This run uses the IHP SG13G2 PDK with a modified .lib file. The gates' delay, capacitance and power values were changed, so the results differ from those of the original IHP SG13G2. The other PDK files (.lef, .gds, wire RC) are unchanged.

`config.mk`:
```
export PLATFORM = ihp-sg13g2
export DESIGN_NAME = hvac_thermostat_req
export DESIGN_NICKNAME = d
export VERILOG_FILES = /design/src/rtl/hvac_pkg.sv /design/src/rtl/hvac_band_qual.sv /design/src/rtl/hvac_thermostat_req.sv
export SDC_FILE = /design/constraint.sdc
export NUM_CORES = 1
export LEC_CHECK = 0
export CAP_MARGIN = 25
export CORE_MARGIN = 24
export CORE_UTILIZATION = 59
export CTS_BUF_LIST = sg13g2_buf_16
export CTS_CLUSTER_SIZE = 8
export DETAILED_ROUTE_END_ITERATION = 16
export DONT_BUFFER_PORTS = 1
export LIB_FILES = /design/modified/sg13g2_stdcell_typ_1p20V_25C.lib
export PLACE_DENSITY = 0.82
export SYNTH_ARGS = -nofsm -noshare
export SYNTH_HDL_FRONTEND = slang
export SYNTH_HIERARCHICAL = 1
export SYNTH_SLANG_ARGS = --single-unit
```
`constraint.sdc`:
```
create_clock -name clk -period 2.5 [get_ports clk]
set_input_delay 0.125 -clock clk [delete_from_list [all_inputs] [get_ports clk]]
set_output_delay 0.125 -clock clk [all_outputs]
set_load 0.02 [all_outputs]
```
`src/rtl/hvac_pkg.sv`:
```
// Shared FSM state, {I1..I4} request encodings and last-mode type for the thermostat requester.
// Latency: none (types and constants only). Backpressure: none.
// The optional sensor-timeout fault in the top is enabled by HVAC_TREQ_FAULT_EN.
package hvac_pkg;

    typedef enum logic [1:0] {
        S_OFF,
        S_IDLE,
        S_HEAT,
        S_COOL
    } state_t;

    typedef enum logic [1:0] {
        LM_NONE,
        LM_HEAT,
        LM_COOL
    } last_mode_t;

    localparam logic [3:0] ENC_OFF  = 4'b0011;
    localparam logic [3:0] ENC_IDLE = 4'b1000;
    localparam logic [3:0] ENC_HEAT = 4'b1100;
    localparam logic [3:0] ENC_COOL = 4'b1010;

    function automatic logic [3:0] state_enc(input state_t s);
        case (s)
            S_OFF:   state_enc = ENC_OFF;
            S_IDLE:  state_enc = ENC_IDLE;
            S_HEAT:  state_enc = ENC_HEAT;
            S_COOL:  state_enc = ENC_COOL;
            default: state_enc = ENC_OFF;
        endcase
    endfunction

endpackage

```
`src/rtl/hvac_band_qual.sv`:
```
// Band compare plus saturating confirm counter; COLD selects below-band, else above-band.
// Latency: qual rises the cycle after the CONFIRM-th consecutive qualifying valid sample.
// Backpressure: none; counter holds on cycles without temp_valid, clr wins over counting.
module hvac_band_qual #(
    parameter int CONFIRM = 3,
    parameter bit COLD    = 1'b1
) (
    input  logic       clk,
    input  logic       reset,
    input  logic [7:0] temp,
    input  logic       temp_valid,
    input  logic [7:0] setpoint,
    input  logic [3:0] hyst,
    input  logic       at_sp,
    input  logic       clr,
    output logic       qual
);

    localparam int CW = $clog2(CONFIRM + 1);

    logic [8:0]    lo9;
    logic [8:0]    hi9;
    logic [7:0]    lo;
    logic [7:0]    hi;
    logic          cond;
    logic [CW-1:0] cnt;

    // 9-bit arithmetic so the band edges saturate at 0 and 255 instead of wrapping.
    assign lo9 = {1'b0, setpoint} - {5'b0, hyst};
    assign hi9 = {1'b0, setpoint} + {5'b0, hyst};
    assign lo  = lo9[8] ? 8'd0  : lo9[7:0];
    assign hi  = hi9[8] ? 8'hff : hi9[7:0];

    // at_sp switches to the inclusive setpoint test used to leave an active mode.
    always_comb begin
        cond = 1'b0;
        if (COLD) cond = at_sp ? (temp <= setpoint) : (temp < lo);
        else      cond = at_sp ? (temp >= setpoint) : (temp > hi);
    end

    always_ff @(posedge clk) begin
        if (reset || clr) begin
            cnt <= '0;
        end else if (temp_valid) begin
            if (!cond)                     cnt <= '0;
            else if (cnt != CW'(CONFIRM))  cnt <= cnt + 1'b1;
        end
    end

    assign qual = (cnt == CW'(CONFIRM));

endmodule

```
`src/rtl/hvac_thermostat_req.sv`:
```
// Thermostat FSM producing registered {I1..I4} mode requests (OFF/IDLE/HEAT/COOL).
// Latency: outputs update on the edge after the transition decision. Backpressure: none.
// HVAC_TREQ_FAULT_EN adds a sticky sensor-timeout fault output that forces OFF.
module hvac_thermostat_req
    import hvac_pkg::*;
#(
    parameter int CONFIRM  = 3,
    parameter int MIN_IDLE = 16,
    parameter int TIMEOUT  = 1024
) (
    input  logic       clk,
    input  logic       reset,
    input  logic [7:0] temp,
    input  logic       temp_valid,
    input  logic [7:0] setpoint,
    input  logic [3:0] hyst,
    input  logic       sys_on,
    input  logic       shutdown,
    output logic       I1,
    output logic       I2,
    output logic       I3,
    output logic       I4
`ifdef HVAC_TREQ_FAULT_EN
    ,
    output logic       fault
`endif
);

    localparam int IW = $clog2(MIN_IDLE + 1);

    state_t        state;
    state_t        state_nxt;
    last_mode_t    last_mode;
    logic [IW-1:0] idle_cnt;
    logic [3:0]    mode_bits;
    logic          cold_q;
    logic          hot_q;
    logic          state_chg;
    logic          force_off;
    logic          idle_done;

    assign state_chg = (state_nxt != state);
    assign idle_done = (idle_cnt >= IW'(MIN_IDLE));

    // Cold side doubles as the COOL exit counter, hot side as the HEAT exit counter.
    hvac_band_qual #(.CONFIRM(CONFIRM), .COLD(1'b1)) u_cold (
        .clk        (clk),
        .reset      (reset),
        .temp       (temp),
        .temp_valid (temp_valid),
        .setpoint   (setpoint),
        .hyst       (hyst),
        .at_sp      (state == S_COOL),
        .clr        (state_chg),
        .qual       (cold_q)
    );

    hvac_band_qual #(.CONFIRM(CONFIRM), .COLD(1'b0)) u_hot (
        .clk        (clk),
        .reset      (reset),
        .temp       (temp),
        .temp_valid (temp_valid),
        .setpoint   (setpoint),
        .hyst       (hyst),
        .at_sp      (state == S_HEAT),
        .clr        (state_chg),
        .qual       (hot_q)
    );

`ifdef HVAC_TREQ_FAULT_EN
    localparam int TW = $clog2(TIMEOUT + 1);

    logic [TW-1:0] stall_cnt;
    logic          seen_valid;
    logic          timeout_hit;

    assign timeout_hit = !temp_valid && (stall_cnt == TW'(TIMEOUT - 1));

    // Fault clears only once the sensor has been heard from again and the user drops sys_on.
    always_ff @(posedge clk) begin
        if (reset) begin
            stall_cnt  <= '0;
            fault      <= 1'b0;
            seen_valid <= 1'b0;
        end else begin
            if (temp_valid)                  stall_cnt <= '0;
            else if (stall_cnt != TW'(TIMEOUT)) stall_cnt <= stall_cnt + 1'b1;

            if (timeout_hit) begin
                fault      <= 1'b1;
                seen_valid <= 1'b0;
            end else if (fault) begin
                if (temp_valid) seen_valid <= 1'b1;
                if (!sys_on && seen_valid) begin
                    fault      <= 1'b0;
                    seen_valid <= 1'b0;
                end
            end
        end
    end

    assign force_off = shutdown || !sys_on || fault || timeout_hit;
`else
    assign force_off = shutdown || !sys_on;
`endif

    always_comb begin
        state_nxt = state;
        if (force_off) begin
            state_nxt = S_OFF;
        end else begin
            case (state)
                S_OFF:  state_nxt = S_IDLE;
                S_IDLE: begin
                    // Heat wins a simultaneous cold/hot qualification.
                    if (cold_q && (last_mode != LM_COOL || idle_done))     state_nxt = S_HEAT;
                    else if (hot_q && (last_mode != LM_HEAT || idle_done)) state_nxt = S_COOL;
                end
                S_HEAT: if (hot_q)  state_nxt = S_IDLE;
                S_COOL: if (cold_q) state_nxt = S_IDLE;
                default: state_nxt = S_OFF;
            endcase
        end
    end

    always_ff @(posedge clk) begin
        if (reset) begin
            state     <= S_OFF;
            mode_bits <= ENC_OFF;
            last_mode <= LM_NONE;
            idle_cnt  <= '0;
        end else begin
            state     <= state_nxt;
            mode_bits <= state_enc(state_nxt);

            if (state == S_HEAT && state_nxt == S_IDLE)      last_mode <= LM_HEAT;
            else if (state == S_COOL && state_nxt == S_IDLE) last_mode <= LM_COOL;

            if (state != S_IDLE && state_nxt == S_IDLE)          idle_cnt <= '0;
            else if (state == S_IDLE && idle_cnt != IW'(MIN_IDLE)) idle_cnt <= idle_cnt + 1'b1;
        end
    end

    assign {I1, I2, I3, I4} = mode_bits;

endmodule

```
`ihp-sg13g2_excerpts/config.mk`:
```
# Excerpt of ihp-sg13g2/config.mk
# A value set with ?= is a default, which the design's own settings replace.
export DONT_USE_CELLS += \
sg13g2_lgcp_1 \
sg13g2_sighold \
sg13g2_slgcp_1 \
sg13g2_dfrbp_2
export IO_PLACER_V ?= Metal2
export IO_PLACER_H ?= Metal3
export MIN_ROUTING_LAYER    ?= Metal2
export MAX_ROUTING_LAYER    ?= Metal5
```
`ihp-sg13g2_excerpts/tech.lef`:
```
# Excerpt of ihp-sg13g2/lef/sg13g2_tech.lef
LAYER Metal2
  TYPE ROUTING ;
  DIRECTION VERTICAL ;
  PITCH 0.48 ;
  WIDTH 0.20 ;
END Metal2
LAYER Metal3
  TYPE ROUTING ;
  DIRECTION HORIZONTAL ;
  PITCH 0.42 ;
  WIDTH 0.20 ;
END Metal3
LAYER Metal4
  TYPE ROUTING ;
  DIRECTION VERTICAL ;
  PITCH 0.48 ;
  WIDTH 0.20 ;
END Metal4
LAYER Metal5
  TYPE ROUTING ;
  DIRECTION HORIZONTAL ;
  PITCH 0.42 ;
  WIDTH 0.20 ;
END Metal5
# Excerpt of ihp-sg13g2/lef/sg13g2_stdcell.lef
SITE CoreSite
  CLASS CORE ;
  SIZE 0.48 BY 3.78 ;
END CoreSite
```
`ihp-sg13g2_excerpts/setRC.tcl`:
```
# Excerpt of ihp-sg13g2/setRC.tcl
# kohm/um and pF/um, for estimates until the routed wires are extracted.
set_layer_rc -layer Metal2 -resistance 2.53519E-03 -capacitance 1.69121E-04
set_layer_rc -layer Metal3 -resistance 1.54329E-03 -capacitance 1.82832E-04
set_layer_rc -layer Metal4 -resistance 6.31424E-04 -capacitance 1.66454E-04
set_layer_rc -layer Metal5 -resistance 6.84051E-04 -capacitance 8.57431E-05
set_wire_rc -signal -resistance 2.07259E-03 -capacitance 1.73072E-04
set_wire_rc -clock -resistance 2.48603E-03 -capacitance 1.44812E-04
```
`ihp-sg13g2_excerpts/modified/cells.lib`:
```
/* modified .lib (not the original values) */
/* An excerpt, not the whole library; the values are the modified ones that the flow read. It holds,
   for a selection of cell families, the type with the most instances after synthesis of run 1. It
   also covers part of the worst setup path after layout of run 1. Some of that path's arcs have
   their delay table, with only the index points near the path's slews and loads. Where several
   tables fit an arc's edges, the slowest sets its delay; tables that set no delay on this path are
   left out. Further tables are examples, with their first few index points only. Everything else is
   left out. */
/* /design/modified/sg13g2_stdcell_typ_1p20V_25C.lib (modified) */
library (sg13g2_stdcell_typ_1p20V_25C) {
  delay_model : table_lookup;
  capacitive_load_unit (1,pf);
  leakage_power_unit : "1pW";
  time_unit : "1ns";
  voltage_unit : "1V";
  nom_voltage : 1.2;
  power_lut_template (POWER_7x7ds1) {
    variable_1 : input_transition_time;
    variable_2 : total_output_net_capacitance;
  }
  lu_table_template (TIMING_DELAY_7x7ds1) {
    variable_1 : input_net_transition;
    variable_2 : total_output_net_capacitance;
  }
  power_lut_template (passive_POWER_7x1ds1) {
    variable_1 : input_transition_time;
  }
  cell (sg13g2_a21o_1) {
    area : 12.7008;
    pin (X) {
      direction : "output";
      function : "((A1*A2)+B1)";
      timing () {
        related_pin : "A2";
        timing_sense : positive_unate;
        timing_type : combinational;
        when : "!B1";
        cell_rise (TIMING_DELAY_7x7ds1) {
          index_1 ("0.174, 0.3294");
          index_2 ("0.001, 0.0234");
          values ( \
            "0.290029, 0.437125", \
            "0.364691, 0.515806" \
          );
        }
      }
    }
    pin (A1) {
      direction : "input";
      capacitance : 0.00331545;
    }
    pin (A2) {
      direction : "input";
      capacitance : 0.00342495;
    }
    pin (B1) {
      direction : "input";
      capacitance : 0.00321059;
    }
  }
  cell (sg13g2_a21oi_1) {
    area : 9.072;
    cell_leakage_power : 61.8176;
    pin (Y) {
      direction : "output";
      function : "!((A1*A2)+B1)";
      internal_power () {
        related_pin : "B1";
        rise_power (POWER_7x7ds1) {
          index_1 ("0.0186, 0.0966");
          index_2 ("0.001, 0.0234");
          values ( \
            "0.00218273, 0.00261823", \
            "0.00212488, 0.00237601" \
          );
        }
      }
    }
    pin (A1) {
      direction : "input";
      capacitance : 0.00367698;
    }
    pin (A2) {
      direction : "input";
      capacitance : 0.00372038;
    }
    pin (B1) {
      direction : "input";
      capacitance : 0.00351151;
    }
  }
  cell (sg13g2_a221oi_1) {
    area : 14.5152;
    pin (Y) {
      direction : "output";
      function : "!((A1*A2)+(B1*B2)+C1)";
      timing () {
        related_pin : "B2";
        timing_sense : negative_unate;
        timing_type : combinational;
        when : "(A1 * !A2 * B1 * !C1)";
        cell_rise (TIMING_DELAY_7x7ds1) {
          index_1 ("0.0966, 0.174");
          index_2 ("0.001, 0.0234");
          values ( \
            "0.277985, 0.688684", \
            "0.321278, 0.743256" \
          );
        }
      }
    }
    pin (A1) {
      direction : "input";
      capacitance : 0.00361919;
    }
    pin (A2) {
      direction : "input";
      capacitance : 0.00366301;
    }
    pin (B1) {
      direction : "input";
      capacitance : 0.00356793;
    }
    pin (B2) {
      direction : "input";
      capacitance : 0.00368512;
    }
    pin (C1) {
      direction : "input";
      capacitance : 0.0034842;
    }
  }
  cell (sg13g2_a22oi_1) {
    area : 10.8486;
    pin (Y) {
      direction : "output";
      function : "!((A1*A2)+(B1*B2))";
      timing () {
        related_pin : "B2";
        timing_sense : negative_unate;
        timing_type : combinational;
        when : "(A1 * !A2)";
        cell_rise (TIMING_DELAY_7x7ds1) {
          index_1 ("0.0186, 0.0966, 0.174");
          index_2 ("0.001, 0.0234");
          values ( \
            "0.0997087, 0.369836", \
            "0.156505, 0.441972", \
            "0.192576, 0.510753" \
          );
        }
      }
    }
    pin (A1) {
      direction : "input";
      capacitance : 0.0037864;
    }
    pin (A2) {
      direction : "input";
      capacitance : 0.00377674;
    }
    pin (B1) {
      direction : "input";
      capacitance : 0.0037062;
    }
    pin (B2) {
      direction : "input";
      capacitance : 0.00367878;
    }
  }
  cell (sg13g2_and2_1) {
    area : 9.072;
    cell_leakage_power : 77.0616;
    pin (X) {
      direction : "output";
      function : "(A*B)";
      timing () {
        related_pin : "A";
        timing_sense : positive_unate;
        timing_type : combinational;
        cell_rise (TIMING_DELAY_7x7ds1) {
          index_1 ("0.0186, 0.0966");
          index_2 ("0.001, 0.0234");
          values ( \
            "0.0749162, 0.152643", \
            "0.111291, 0.190117" \
          );
        }
      }
    }
    pin (A) {
      direction : "input";
      capacitance : 0.00251713;
    }
    pin (B) {
      direction : "input";
      capacitance : 0.00251076;
    }
  }
  cell (sg13g2_dfrbpq_1) {
    area : 48.9888;
    cell_leakage_power : 188.891;
    pin (Q) {
      direction : "output";
      function : "IQ";
      timing () {
        related_pin : "CLK";
        timing_sense : non_unate;
        timing_type : rising_edge;
        cell_rise (TIMING_DELAY_7x7ds1) {
          index_1 ("0.0186, 0.0966");
          index_2 ("0.001, 0.0234, 0.039");
          values ( \
            "0.181322, 0.257005, 0.307252", \
            "0.224904, 0.301254, 0.351635" \
          );
        }
      }
    }
    pin (CLK) {
      direction : "input";
      capacitance : 0.00315744;
      internal_power () {
        rise_power (passive_POWER_7x1ds1) {
          index_1 ("0.0186, 0.0966, 0.174");
          values ( \
            "0.0104945, 0.0101275, 0.0101526" \
          );
        }
      }
    }
    pin (D) {
      direction : "input";
      capacitance : 0.00161837;
    }
    pin (RESET_B) {
      direction : "input";
      capacitance : 0.00579879;
    }
    ff (IQ,IQN) {
      clear : "RESET_B'";
      clocked_on : "CLK";
      next_state : "D";
    }
  }
  cell (sg13g2_inv_1) {
    area : 5.4432;
    cell_leakage_power : 29.6115;
    pin (Y) {
      direction : "output";
      function : "!(A)";
      timing () {
        related_pin : "A";
        timing_sense : negative_unate;
        timing_type : combinational;
        cell_rise (TIMING_DELAY_7x7ds1) {
          index_1 ("0.0186, 0.0966, 0.174");
          index_2 ("0.001, 0.0234, 0.039");
          values ( \
            "0.0257059, 0.106121, 0.160171", \
            "0.0497917, 0.159224, 0.215427", \
            "0.0618241, 0.201288, 0.264046" \
          );
        }
      }
    }
    pin (A) {
      direction : "input";
      capacitance : 0.00312552;
    }
  }
  cell (sg13g2_mux2_1) {
    area : 18.144;
    cell_leakage_power : 108.389;
    pin (X) {
      direction : "output";
      function : "(!S*A0)+(S*A1)";
      timing () {
        related_pin : "A0";
        timing_sense : positive_unate;
        timing_type : combinational;
        cell_rise (TIMING_DELAY_7x7ds1) {
          index_1 ("0.0186, 0.0966");
          index_2 ("0.001, 0.0234");
          values ( \
            "0.126753, 0.240055", \
            "0.18373, 0.297566" \
          );
        }
      }
    }
    pin (A0) {
      direction : "input";
      capacitance : 0.00219663;
    }
    pin (A1) {
      direction : "input";
      capacitance : 0.00227884;
    }
    pin (S) {
      direction : "input";
      capacitance : 0.00398974;
    }
  }
  cell (sg13g2_nand2_1) {
    area : 7.2576;
    cell_leakage_power : 36.5605;
    pin (Y) {
      direction : "output";
      function : "!(A*B)";
    }
    pin (A) {
      direction : "input";
      capacitance : 0.00225103;
    }
    pin (B) {
      direction : "input";
      capacitance : 0.00232293;
    }
  }
  cell (sg13g2_nand2b_2) {
    area : 14.5152;
    pin (Y) {
      direction : "output";
      function : "!(!A_N*B)";
      timing () {
        related_pin : "A_N";
        timing_sense : positive_unate;
        timing_type : combinational;
        cell_fall (TIMING_DELAY_7x7ds1) {
          index_1 ("0.0186, 0.0966");
          index_2 ("0.001, 0.0468, 0.078");
          values ( \
            "0.147374, 0.329408, 0.446204", \
            "0.214177, 0.396604, 0.513551" \
          );
        }
      }
    }
    pin (A_N) {
      direction : "input";
      capacitance : 0.00171575;
    }
    pin (B) {
      direction : "input";
      capacitance : 0.00438021;
    }
  }
  cell (sg13g2_nor2b_1) {
    area : 9.072;
    cell_leakage_power : 52.1032;
    pin (Y) {
      direction : "output";
      function : "!(A+!B_N)";
    }
    pin (A) {
      direction : "input";
      capacitance : 0.00306965;
    }
    pin (B_N) {
      direction : "input";
      capacitance : 0.00237923;
    }
  }
  cell (sg13g2_nor3_2) {
    area : 16.3296;
    pin (Y) {
      direction : "output";
      function : "!(A+B+C)";
      timing () {
        related_pin : "C";
        timing_sense : negative_unate;
        timing_type : combinational;
        cell_rise (TIMING_DELAY_7x7ds1) {
          index_1 ("0.0186, 0.0966, 0.174");
          index_2 ("0.001, 0.0468");
          values ( \
            "0.0523166, 0.286484", \
            "0.078566, 0.319608", \
            "0.0946839, 0.354196" \
          );
        }
      }
    }
    pin (A) {
      direction : "input";
      capacitance : 0.00604767;
    }
    pin (B) {
      direction : "input";
      capacitance : 0.00603939;
    }
    pin (C) {
      direction : "input";
      capacitance : 0.00585044;
    }
  }
  cell (sg13g2_o21ai_1) {
    area : 9.072;
    cell_leakage_power : 50.656;
    pin (Y) {
      direction : "output";
      function : "!((A1+A2)*B1)";
      timing () {
        related_pin : "A2";
        timing_sense : negative_unate;
        timing_type : combinational;
        cell_fall (TIMING_DELAY_7x7ds1) {
          index_1 ("0.0186, 0.0966, 0.174");
          index_2 ("0.001, 0.0234");
          values ( \
            "0.0770719, 0.261999", \
            "0.122629, 0.330732", \
            "0.147532, 0.387398" \
          );
        }
      }
      internal_power () {
        related_pin : "B1";
        rise_power (POWER_7x7ds1) {
          index_1 ("0.0186, 0.0966");
          index_2 ("0.001, 0.0234");
          values ( \
            "0.00217494, 0.00283448", \
            "0.00197797, 0.00253137" \
          );
        }
      }
    }
    pin (A1) {
      direction : "input";
      capacitance : 0.00370871;
    }
    pin (A2) {
      direction : "input";
      capacitance : 0.00367466;
    }
    pin (B1) {
      direction : "input";
      capacitance : 0.00353059;
    }
  }
  cell (sg13g2_or2_1) {
    area : 9.072;
    cell_leakage_power : 49.4048;
    pin (X) {
      direction : "output";
      function : "(A+B)";
      timing () {
        related_pin : "A";
        timing_sense : positive_unate;
        timing_type : combinational;
        cell_rise (TIMING_DELAY_7x7ds1) {
          index_1 ("0.0186, 0.0966");
          index_2 ("0.001, 0.0234, 0.039");
          values ( \
            "0.0732767, 0.159043, 0.215506", \
            "0.12159, 0.208036, 0.264568" \
          );
        }
      }
    }
    pin (A) {
      direction : "input";
      capacitance : 0.00222187;
    }
    pin (B) {
      direction : "input";
      capacitance : 0.00206741;
    }
  }
  cell (sg13g2_tiehi) {
    area : 7.2576;
    cell_leakage_power : 38.9043;
    pin (L_HI) {
      direction : "output";
      function : "1";
    }
  }
  cell (sg13g2_xnor2_1) {
    area : 14.5152;
    cell_leakage_power : 140.232;
    pin (Y) {
      direction : "output";
      function : "!(A^B)";
      timing () {
        related_pin : "A";
        timing_sense : non_unate;
        timing_type : combinational;
        cell_rise (TIMING_DELAY_7x7ds1) {
          index_1 ("0.0186, 0.0966");
          index_2 ("0.001, 0.0234");
          values ( \
            "0.0772425, 0.264709", \
            "0.116352, 0.310388" \
          );
        }
      }
    }
    pin (A) {
      direction : "input";
      capacitance : 0.00663371;
    }
    pin (B) {
      direction : "input";
      capacitance : 0.00600421;
    }
  }
}
```
(results with the modified .lib)
# After elaboration in Yosys (flattened, before gate mapping)
# Cells that the tools add are included.
[word_totals] elab_cells=69 reg_bits=17
[op_classes] n_lt_le_gt_ge=5 n_addsub=5 eq_ne=17 reduce_logical=18 muxes=17
[op_table] op="2-bit 2-to-1 mux" n=9
[op_table] op="8-bit 2-to-1 mux" n=2
[op_table] op="4-bit one-hot mux with 4 select lines" n=1
[op_table] op="2-bit equality test (second input constant)" n=6
[op_table] op="2-bit != test (second input constant)" n=5
[op_table] op="8-bit by 4-bit adder with 9-bit output" n=1
[op_table] op="8-bit by 4-bit subtractor with 9-bit output" n=1
[op_table] op="8-bit greater-or-equal comparator" n=1
[op_table] op="8-bit > comparator" n=1
[op_table] op="8-bit less-or-equal comparator" n=1
[op_table] op="8-bit < comparator" n=1
[op_table] op="2-bit one-hot mux with 4 select lines" n=1
[op_table] op="1-bit logical AND" n=6
[op_table] op="5-bit by 1-bit adder with 5-bit output (second input constant)" n=1
[op_table] op="5-bit greater-or-equal comparator (second input constant)" n=1
[op_table] op="5-bit != test (second input constant)" n=1
[op_table] op="2-bit by 1-bit adder with 2-bit output (second input constant)" n=2
[op_table] op="2-bit by 1-bit equality test with 1-bit output (second input constant)" n=2
[op_table] op="2-bit logical NOT" n=2
[op_table] op="1-bit logical OR" n=4
[op_table] op="1-bit 2-to-1 mux" n=4
[op_table] op="2-bit by 1-bit != test with 1-bit output (second input constant)" n=2
[op_table] op="2-bit AND reduction" n=2
[op_table] op="2-bit OR reduction" n=2
[op_table] op="3 further kinds" n=3

# Logic depth before layout (Yosys ltp)
# Gate-level depths: netlist of run 1.
[logic_depth] ltp_word=11 depth_mapped=10 ltp_nobuf=10

# By module
# Netlist of run 1, hierarchy kept.
[by_module_without_submodules] module="hvac_thermostat_req" cells_per_inst=71 area_per_inst_um2=1190.2 n_inst=1 seq_area_each_um2=636.9
[by_module_without_submodules] module="hvac_band_qual at u_cold" cells_per_inst=109 area_per_inst_um2=1121.1 n_inst=1 seq_area_each_um2=98.0
[by_module_without_submodules] module="hvac_band_qual at u_hot" cells_per_inst=100 area_per_inst_um2=1032.3 n_inst=1 seq_area_each_um2=98.0

# Least setup slack after synthesis of run 1
# No wires, ideal clock.
[synth_timing] kind="input-to-reg" start="input port setpoint[0]" end="register u_cold.cnt[1]" path_buffers=0 path_slack_ps=18 stages=10 arrival_ps=2313 path_cell_list="nand2b_2 -> a221oi_1 -> a21o_1 -> nor2_2 -> nor3_2 -> o21ai_1 -> a21o_1 -> a22oi_1 -> a21o_1 -> a21oi_1"
[synth_between] elab_chain_cells=6 word_cells_on_any_way=8 cone_classes="add/sub (1); order compare (2); eq/ne (1); mux (3); reduce/logical (1)"
[synth_lines] item="start: declaration" line_no="hvac_thermostat_req.sv:15" text="input logic [7:0] setpoint,"
[synth_lines] item="8-bit by 4-bit subtractor with 9-bit output"
[synth_lines] item="8-bit 2-to-1 mux" line_no="hvac_band_qual.sv:31" text="assign lo = lo9[8] ? 8'd0 : lo9[7:0];"
[synth_lines] item="8-bit < comparator" line_no="hvac_band_qual.sv:37" text="if (COLD) cond = at_sp ? (temp <= setpoint) : (temp < lo);"
[synth_lines] item="1-bit 2-to-1 mux *" line_no="hvac_band_qual.sv:37"
[synth_lines] item="2-bit != test (no source line)"
[synth_lines] item="2-bit AND reduction (no source line)"
[synth_lines] item="end signal: assignment" line_no="hvac_band_qual.sv:46" text="else if (cnt != CW'(CONFIRM)) cnt <= cnt + 1'b1;"
[synth_lines] item="end: declaration" line_no="hvac_band_qual.sv:26" text="logic [CW-1:0] cnt;"
# Mark *: on every way between the ends. The rest lies on a longest branch, timed or not.
# A chain may end at the register's enable or synchronous reset.

# Final worst setup path of run 1
# Ends and elaborated chain as after synthesis.

# The excerpt's cells in the synthesized netlist of run 1
[synth_cells_by_type] cell_type="o21ai_1" n=32 total_area_um2=290.3
[synth_cells_by_type] cell_type="a21oi_1" n=22 total_area_um2=199.6
[synth_cells_by_type] cell_type="nand2_1" n=21 total_area_um2=152.4
[synth_cells_by_type] cell_type="nor2b_1" n=20 total_area_um2=181.4
[synth_cells_by_type] cell_type="inv_1" n=20 total_area_um2=108.9
[synth_cells_by_type] cell_type="dfrbpq_1" n=17 total_area_um2=832.8
[synth_cells_by_type] cell_type="and2_1" n=14 total_area_um2=127.0
[synth_cells_by_type] cell_type="xnor2_1" n=9 total_area_um2=130.6
[synth_cells_by_type] cell_type="a22oi_1" n=9 total_area_um2=97.6
[synth_cells_by_type] cell_type="a221oi_1" n=7 total_area_um2=101.6
[synth_cells_by_type] cell_type="a21o_1" n=6 total_area_um2=76.2
[synth_cells_by_type] cell_type="nand2b_2" n=4 total_area_um2=58.1
[synth_cells_by_type] cell_type="or2_1" n=4 total_area_um2=36.3
[synth_cells_by_type] cell_type="tiehi" n=3 total_area_um2=21.8
[synth_cells_by_type] cell_type="mux2_1" n=1 total_area_um2=18.1
[synth_cells_by_type] cell_type="nor3_2" n=1 total_area_um2=16.3
[synth_cells_by_type] cell_type="other types (17)" n=90 total_area_um2=894.5
[synth_cells_by_type] cell_type="all cells" n=280 total_area_um2=3343.6

# Cell delays on the worst setup path of the routed design of run 1
# Extracted parasitics: loads include the wires, and delays are computed at the effective capacitance, not at the whole load.
[layout_path_start] kind="input-to-reg" port_arrival_ns=0.1250
[layout_arcs] cell_type="nand2b_2" pins="A_N to Y" edges="fall to fall" input_wire_delay_ns=0.0007 in_slew_ns=0.0013 load_cap_pF=0.0217 arc_delay_ns=0.2148
[layout_arcs] cell_type="a221oi_1" pins="B2 to Y" edges="fall to rise" input_wire_delay_ns=0.0002 in_slew_ns=0.1333 load_cap_pF=0.0060 arc_delay_ns=0.3918
[layout_arcs] cell_type="a21o_1" pins="A2 to X" edges="rise to rise" input_wire_delay_ns=0.0001 in_slew_ns=0.3067 load_cap_pF=0.0110 arc_delay_ns=0.4208
[layout_arcs] cell_type="nor2_2" pins="B to Y" edges="rise to fall" input_wire_delay_ns=0.0001 in_slew_ns=0.1250 load_cap_pF=0.0164 arc_delay_ns=0.0897
[layout_arcs] cell_type="nor3_2" pins="C to Y" edges="fall to rise" input_wire_delay_ns=0.0002 in_slew_ns=0.0647 load_cap_pF=0.0148 arc_delay_ns=0.1396
[layout_arcs] cell_type="o21ai_1" pins="A2 to Y" edges="rise to fall" input_wire_delay_ns=0.0002 in_slew_ns=0.1447 load_cap_pF=0.0054 arc_delay_ns=0.1823
[layout_arcs] cell_type="a21o_1" pins="A2 to X" edges="fall to fall" input_wire_delay_ns=0.0000 in_slew_ns=0.1073 load_cap_pF=0.0045 arc_delay_ns=0.2956
[layout_arcs] cell_type="a22oi_1" pins="B2 to Y" edges="fall to rise" input_wire_delay_ns=0.0000 in_slew_ns=0.0654 load_cap_pF=0.0076 arc_delay_ns=0.2166
[layout_arcs] cell_type="a21o_1" pins="A1 to X" edges="rise to rise" input_wire_delay_ns=0.0001 in_slew_ns=0.2133 load_cap_pF=0.0045 arc_delay_ns=0.3322
[layout_arcs] cell_type="a21oi_1" pins="B1 to Y" edges="rise to fall" input_wire_delay_ns=0.0000 in_slew_ns=0.0780 load_cap_pF=0.0032 arc_delay_ns=0.0935
[layout_capture] arrival_ns=2.5034 t_required_ns=2.6422 path_slack_ns=0.1388

(results with the modified .lib)
==> metrics.txt, run 1 <==
result of the run=complete, no violations; time the final worst path needs with I/O delays and setup=2.36 ns; area grow syn2layout=14.1%; Final ANT Viol Nets=0; power density over the cells=272 mW/mm²; die height=123 µm; fin crit share=94.4%; number of rows in the core area=19; vias in the first global route=1919; number of slew-limit violations in the final report=0; slew at the pin with the worst max-slew slack=0.499 ns; worst r2r src=u_cold/cnt[0]; all-layer global routing usage=5.71%; port bufs=0; initial core utilization=62.2%; first-pass iteration count of the detailed router=4; routability-driven placement congestion ratio=0.494; Max Root-Sink Buffers=2; Hold Crit Endpoint=u_hot/cnt[1]; H-tree Lvls=2; vias per std cell=6.11; leading cell type in the layout, fill and taps excluded=o21ai_1; number of filler instances in the final layout=277; CTS Buf Count=5; clock root buffer=buf_16; TritonCTS clock tree=done; number of violations reported at the end of detailed-routing iteration 0=114; crit path launch type=input pin; total inserted antenna cells=0; Well Taps=0; type of the setup path with the least slack=input pin to register; Leakage Power=69.7 nW; Post-Route WL=6.26 mm; clock insertion delay at the later pin of the skew report=0.31 ns; tightest hold margin=0.0561 ns; count of cell types in the netlist=33; Crit path required time=2.64 ns; area of the die=0.0152 mm²; largest net degree at the start of global routing=15; part of the power in combinational logic=15.5%; Slew Limit Headroom=80.1%; worst reg2reg setup slack=0.36 ns; layout net count=338; NetSw=190 µW; half-perimeter wire length after detailed placement=4.93 mm; P_int=846 µW; start point of the critical path=setpoint[0]; Worst Setup End Kind=register; per-cell routed wire length=19.9 µm; first-pass GRT wire length=10.5 mm; Die Span X=123 µm; maximum clock frequency=0.424 GHz; clock network fraction of total power=49.9%; clock sink total=17; top-level I/O count=29; max-cap violations=0; clock slew at reported path FFs=0.04 ns; setup repair after global routing missed its margin=true; total power after layout=1.04 mW; share of power burned in registers=34.5%; number of warnings reported in the yosys synthesis log=5; residual DRC count=0; Register-to-Register Path Depth=9; cell count after synthesis=280; CP Data Arrival Time=2.50 ns; proportion of synthesized chip area in sequential cells=24.9%; per-instance average area after synthesis=11.9 µm²; summed instance area of the synthesized netlist=0.00334 mm²; hold path start=reset; Switching Share=18.3%; Fin. Hold Viols=0; Min-Delay Path Depth=3; number of synthesized register bits=17; antenna violations before repair=0; number of max-fanout violations in the final report=0; share of layout cells above drive strength 1=7.64%; final worst clock skew=0.00195 ns; crit-path max FO=11; Final setup viols=0; reg2reg end=u_cold/cnt[1]; Min-Delay Path Class=input pin to register; commonest cells after routing, fill and taps aside=o21ai_1, inv_1, nand2_1, a21oi_1, nor2b_1; total global routing overflow=0; total number of vias=1918; largest vdd supply drop=1.08 mV; core box area=0.00538 mm²
cells by family (layout without fill, tap and decap cells):
kind of cell	after synthesis	count (layout)	share of synthesized area, %
DFF	17	17	24.9
and+or+nand+nor	146	146	40.4
xor gates and xnor gates	13	13	5.64
AOI/OAI and AO/OA	80	80	24.6
muxes	1	1	0.543
other	3	17	0.651
buffers and inverters	20	40	3.26
worst max path at each step:
stage | cells past startpoint | endpoint | slack (ns)
floorplan | 10 | u_cold/cnt[1] | 0.02
global placement | 10 | u_cold/cnt[1] | -0.17
detailed placement | 10 | u_cold/cnt[1] | -0.20
CTS | 10 | u_cold/cnt[1] | 0.12
global route | 10 | u_cold/cnt[0] | -0.006
finish | 10 | u_cold/cnt[1] | 0.14
cells in the mapped netlist:
library cell | count | share of area [%]
a21oi_1 | 22 | 6.0
or3_1 | 1 | 0.38
o21ai_1 | 32 | 8.7
xnor2_1 | 9 | 3.9
nand3_1 | 17 | 4.6
a221oi_1 | 7 | 3.0
mux2_1 | 1 | 0.54
nor4_2 | 1 | 0.65
nor4_1 | 3 | 0.98
inv_1 | 20 | 3.3
nand4_1 | 4 | 1.3
a21oi_2 | 2 | 0.87
xor2_1 | 4 | 1.7
a22oi_1 | 9 | 2.9
dfrbpq_1 | 17 | 25
nand3b_1 | 6 | 2.3
nor2_2 | 1 | 0.33
or3_2 | 1 | 0.43
nand2_1 | 21 | 4.6
nor2b_2 | 1 | 0.38
nor3_1 | 5 | 1.4
tiehi | 3 | 0.65
nor2_1 | 20 | 4.3
and3_1 | 1 | 0.38
a21o_1 | 6 | 2.3
or2_2 | 3 | 0.98
and2_1 | 14 | 3.8
nand2b_1 | 18 | 4.9
nor2b_1 | 20 | 5.4
or2_1 | 4 | 1.1
a21o_2 | 2 | 0.87
nand2b_2 | 4 | 1.7
nor3_2 | 1 | 0.49
final cells by class:
type	count	area (µm²)	area share (%)
clock inverters	3	16.3	0.428
clock buffers	5	227	5.95
repair buffers	12	116	3.04
multi-input cells	240	2390	62.7
tie cells	17	123	3.24
flip-flops and latches	17	833	21.8
inverters	20	109	2.85
critical path: stages:
cell and delay (ns):
nand2b_2 0.21, a221oi_1 0.39, a21o_1 0.42, nor2_2 0.09, nor3_2 0.14, o21ai_1 0.18
a21o_1 0.30, a22oi_1 0.22, a21o_1 0.33, a21oi_1 0.09
registers in the layout, indices dropped and copies added (netlist names):
name	flops
idle_cnt	5
mode_bits	4
last_mode	2
state	2
u_cold/cnt	2
u_hot/cnt	2
per-stage QoR:
stage / std cells / TNS, ns / cell area [µm²] / util [%] / setup WS, ns
after floorplan: 294 / 0 / 3450 / - / 0.0183
after global placement: 303 / -0.277 / 3510 / 65.3 / -0.167
after detailed placement: 303 / -0.371 / 3510 / 65.3 / -0.198
after CTS: 314 / 0 / 3800 / 70.7 / 0.115
after global routing: 314 / -0.00646 / 3810 / 70.9 / -0.00646
final: 314 / 0 / 3810 / 70.9 / 0.139
power groups by stage:
| stage | clock network (mW) | logic, mW | registers (mW) |
|---|---|---|---|
| CTS | 0.520 | 0.157 | 0.358 |
| finish | 0.517 | 0.161 | 0.358 |
| global placement | 0 | 0.149 | 0.363 |
| global route | 0.534 | 0.178 | 0.358 |
| detailed placement | 0 | 0.151 | 0.363 |
| floorplan | 0 | 0.128 | 0.362 |
timing repair:
| action | CTS | global route |
|---|---|---|
| hold buffers | 3 | 0 |
| endpoints found under the setup margin | 0 | 2 |
| endpoints found under the hold margin | 4 | 0 |
| setup buffers | 0 | 0 |
| resized for setup | 0 | 3 |
routing by layer:
metal	vias up	GRT usage, %	wire length, µm
Metal1	1039	-	-
Metal2	852	15.0	3510
Metal3	27	8.61	2660
Metal4	0	0	94
Metal5	-	0	0
No activity file was read; power rests on OpenSTA's default activity.
==> inputs of run 2 (changes only) <==
--- a/config.mk
+++ b/config.mk
@@ -5,15 +5,16 @@
 export SDC_FILE = /design/constraint.sdc
 export NUM_CORES = 1
 export LEC_CHECK = 0
+export BUFFER_PORTS_ARGS = -buffer_cell sg13g2_buf_4
 export CAP_MARGIN = 25
 export CORE_MARGIN = 24
-export CORE_UTILIZATION = 59
+export CORE_UTILIZATION = 54
 export CTS_BUF_LIST = sg13g2_buf_16
+export CTS_CLUSTER_DIAMETER = 120
 export CTS_CLUSTER_SIZE = 8
 export DETAILED_ROUTE_END_ITERATION = 16
-export DONT_BUFFER_PORTS = 1
 export LIB_FILES = /design/modified/sg13g2_stdcell_typ_1p20V_25C.lib
-export PLACE_DENSITY = 0.82
+export PLACE_DENSITY = 0.81
 export SYNTH_ARGS = -nofsm -noshare
 export SYNTH_HDL_FRONTEND = slang
 export SYNTH_HIERARCHICAL = 1
(results with the modified .lib)
==> metrics.txt, run 2 (synthesis results as in run 1) <==
Min-Delay Path Class=input pin to register; footprint of the multi-input gates=0.00241 mm² (+0.76%); Fin. Hold Viols=0 (unchanged); power density over the cells=247 mW/mm² (-9.2%); port bufs=28 (+28); CP Data Arrival Time=2.64 ns (+0.14 ns); series of cell instances along the critical path=buf_16 > nand2b_2 > a22oi_1 > a22oi_1 > o21ai_1 > a22oi_1 > buf_1 > nor2_2 > a21oi_2 > or2_1 > nor4_2 > a21oi_1; clock sink total=17 (unchanged); antenna violations before repair=0 (unchanged); number of rows in the core area=20 (+1); total global routing overflow=0 (unchanged); total inserted antenna cells=0 (unchanged); start point of the critical path=setpoint[0]; Register-to-Register Path Depth=9 (unchanged); clock slew at reported path FFs=0.05 ns (about the same); master of the slowest instance on the critical path=o21ai_1; half-perimeter wire length after detailed placement=5.54 mm (+12%); max-cap violations=0 (unchanged); delay contributed by the slowest stage of the critical path=0.29 ns (-0.13 ns); maximum clock frequency=0.399 GHz (-5.8%); top-level I/O count=29 (unchanged); biggest regs=idle_cnt x5, mode_bits x4; core box area=0.00591 mm² (+10%); vias per std cell=5.82 (-4.8%); CTS Buf Count=5 (unchanged); largest vdd supply drop=2.98 mV (+180%); share of layout cells above drive strength 1=15.4% (+7.7 points); worst setup margin=-0.00565 ns (-0.144 ns); Worst Setup End Kind=register; crit path launch type=input pin; number of cells on the critical path=12 (+2); Well Taps=0 (unchanged); worst r2r src=u_cold/cnt[0]; first-pass GRT wire length=11.1 mm (+5.1%); Leakage Power=69.6 nW (-0.19%); leading cell type in the layout, fill and taps excluded=buf_1; library cell appearing most often on the critical path=a22oi_1; number of filler instances in the final layout=287 (+3.6%); routability-driven placement congestion ratio=0.506 (+2.4%); final worst clock skew=0.00369 ns (+0.00174 ns); family with the most delay on the worst path=compound AO/OA/AOI/OAI gates; all-layer global routing usage=5.94% (+0.23 points); vias in the first global route=2001 (+4.3%); total number of vias=2158 (+13%); tightest hold margin=0.170 ns (+0.113 ns); residual DRC count=0 (unchanged); Die Span X=127 µm (+2.8%); H-tree Lvls=2 (unchanged); Final setup viols=1 (+1); count of hold-fix buffers inserted at cts=0 (-3); die height=127 µm (+2.8%); largest net degree at the start of global routing=9 (-6); fin crit share=100% (+5.8 points); Min-Delay Path Depth=2 (-1); flip-flop count of the largest register, all copies and words added=5 (unchanged); Slew Limit Headroom=77.4% (-2.7 points); result of the run=finished with violations; first-pass iteration count of the detailed router=4 (unchanged); number of slew-limit violations in the final report=0 (unchanged); crit-path max FO=5 (-6); slew at the pin with the worst max-slew slack=0.567 ns (+0.0679 ns); Max Root-Sink Buffers=2 (unchanged); commonest cells after routing, fill and taps aside=buf_1, o21ai_1, buf_4, inv_1; area of the die=0.0161 mm² (+5.6%); Final ANT Viol Nets=0 (unchanged); Post-Route WL=6.96 mm (+11%); layout net count=395 (+17%); per-cell routed wire length=18.8 µm (-5.9%); Placed Cells=362 (+19%); area grow syn2layout=35.2%; TritonCTS clock tree=done; worst setup slack after placement=-0.438 ns (-0.240 ns); largest reg by FF count=idle_cnt; time the final worst path needs with I/O delays and setup=2.51 ns (+0.144 ns); setup repair after global routing missed its margin=true; combined flip-flop and latch cell area=833 µm² (unchanged); type of the setup path with the least slack=input pin to register; initial core utilization=56.5% (-5.6 points); total power after layout=1.11 mW (+7.6%); number of violations reported at the end of detailed-routing iteration 0=135 (+18%); number of max-fanout violations in the final report=0 (unchanged); Crit path required time=2.64 ns (about the same); hold path start=reset; final instance count without filler cells=371 (+18%); failing checks=setup timing; clock insertion delay at the later pin of the skew report=0.31 ns (about the same); clock root buffer=buf_16; buffer and inverter count on the worst path=2 (+2)
==> run 2: worst paths after layout <==
path | slack, ns | endpoint
setup reg to reg | 0.25 | u_cold/cnt[1]
setup / recovery | -0.006 | u_cold/cnt[1]
hold reg to reg | 0.48 | idle_cnt[4]
hold / removal | 0.17 | last_mode[1]
==> run 2: where the power goes <==
part           internal [mW]  switching (mW)  total [mW]
Clock                  0.408           0.113       0.521
Combinational          0.130           0.108       0.237
Sequential             0.353         0.00345       0.356
==> run 2: stage by stage <==
| step | TNS [ns] | area, µm² | utilization (%) |
|---|---|---|---|
| finish | -0.00565 | 4520 | 76.4 |
| global route | -0.515 | 4520 | 76.4 |
| CTS | -0.0297 | 4400 | 74.4 |
| detailed placement | -1.40 | 4140 | 70.1 |
| global placement | -1.15 | 4140 | 70.1 |
| floorplan | 0 | 3450 | - |
==> run 2: routing by layer <==
metal	wire length [µm]	vias up	global-route usage, %	share of wire (%)
Metal5	0	-	0	0
Metal4	165	0	0	2.4
Metal3	2830	48	8.85	41
Metal2	3970	954	15.7	57
Metal1	-	1156	-	-
==> run 2: area by class of cell <==
class / count / share of cell area (%)
multi-input combinational: 240 / 53.3
sequential: 17 / 18.4
timing repair buffer: 69 / 17.8
clock buffer: 5 / 5.02
tie: 17 / 2.73
inverter: 20 / 2.41
clock inverter: 3 / 0.361
==> run 2: repair_timing <==
item / in CTS / in global routing
setup buffers: 1 / 0
endpoints found under the setup margin: 2 / 4
gates resized for setup: 1 / 13
pin swaps: 11 / 23
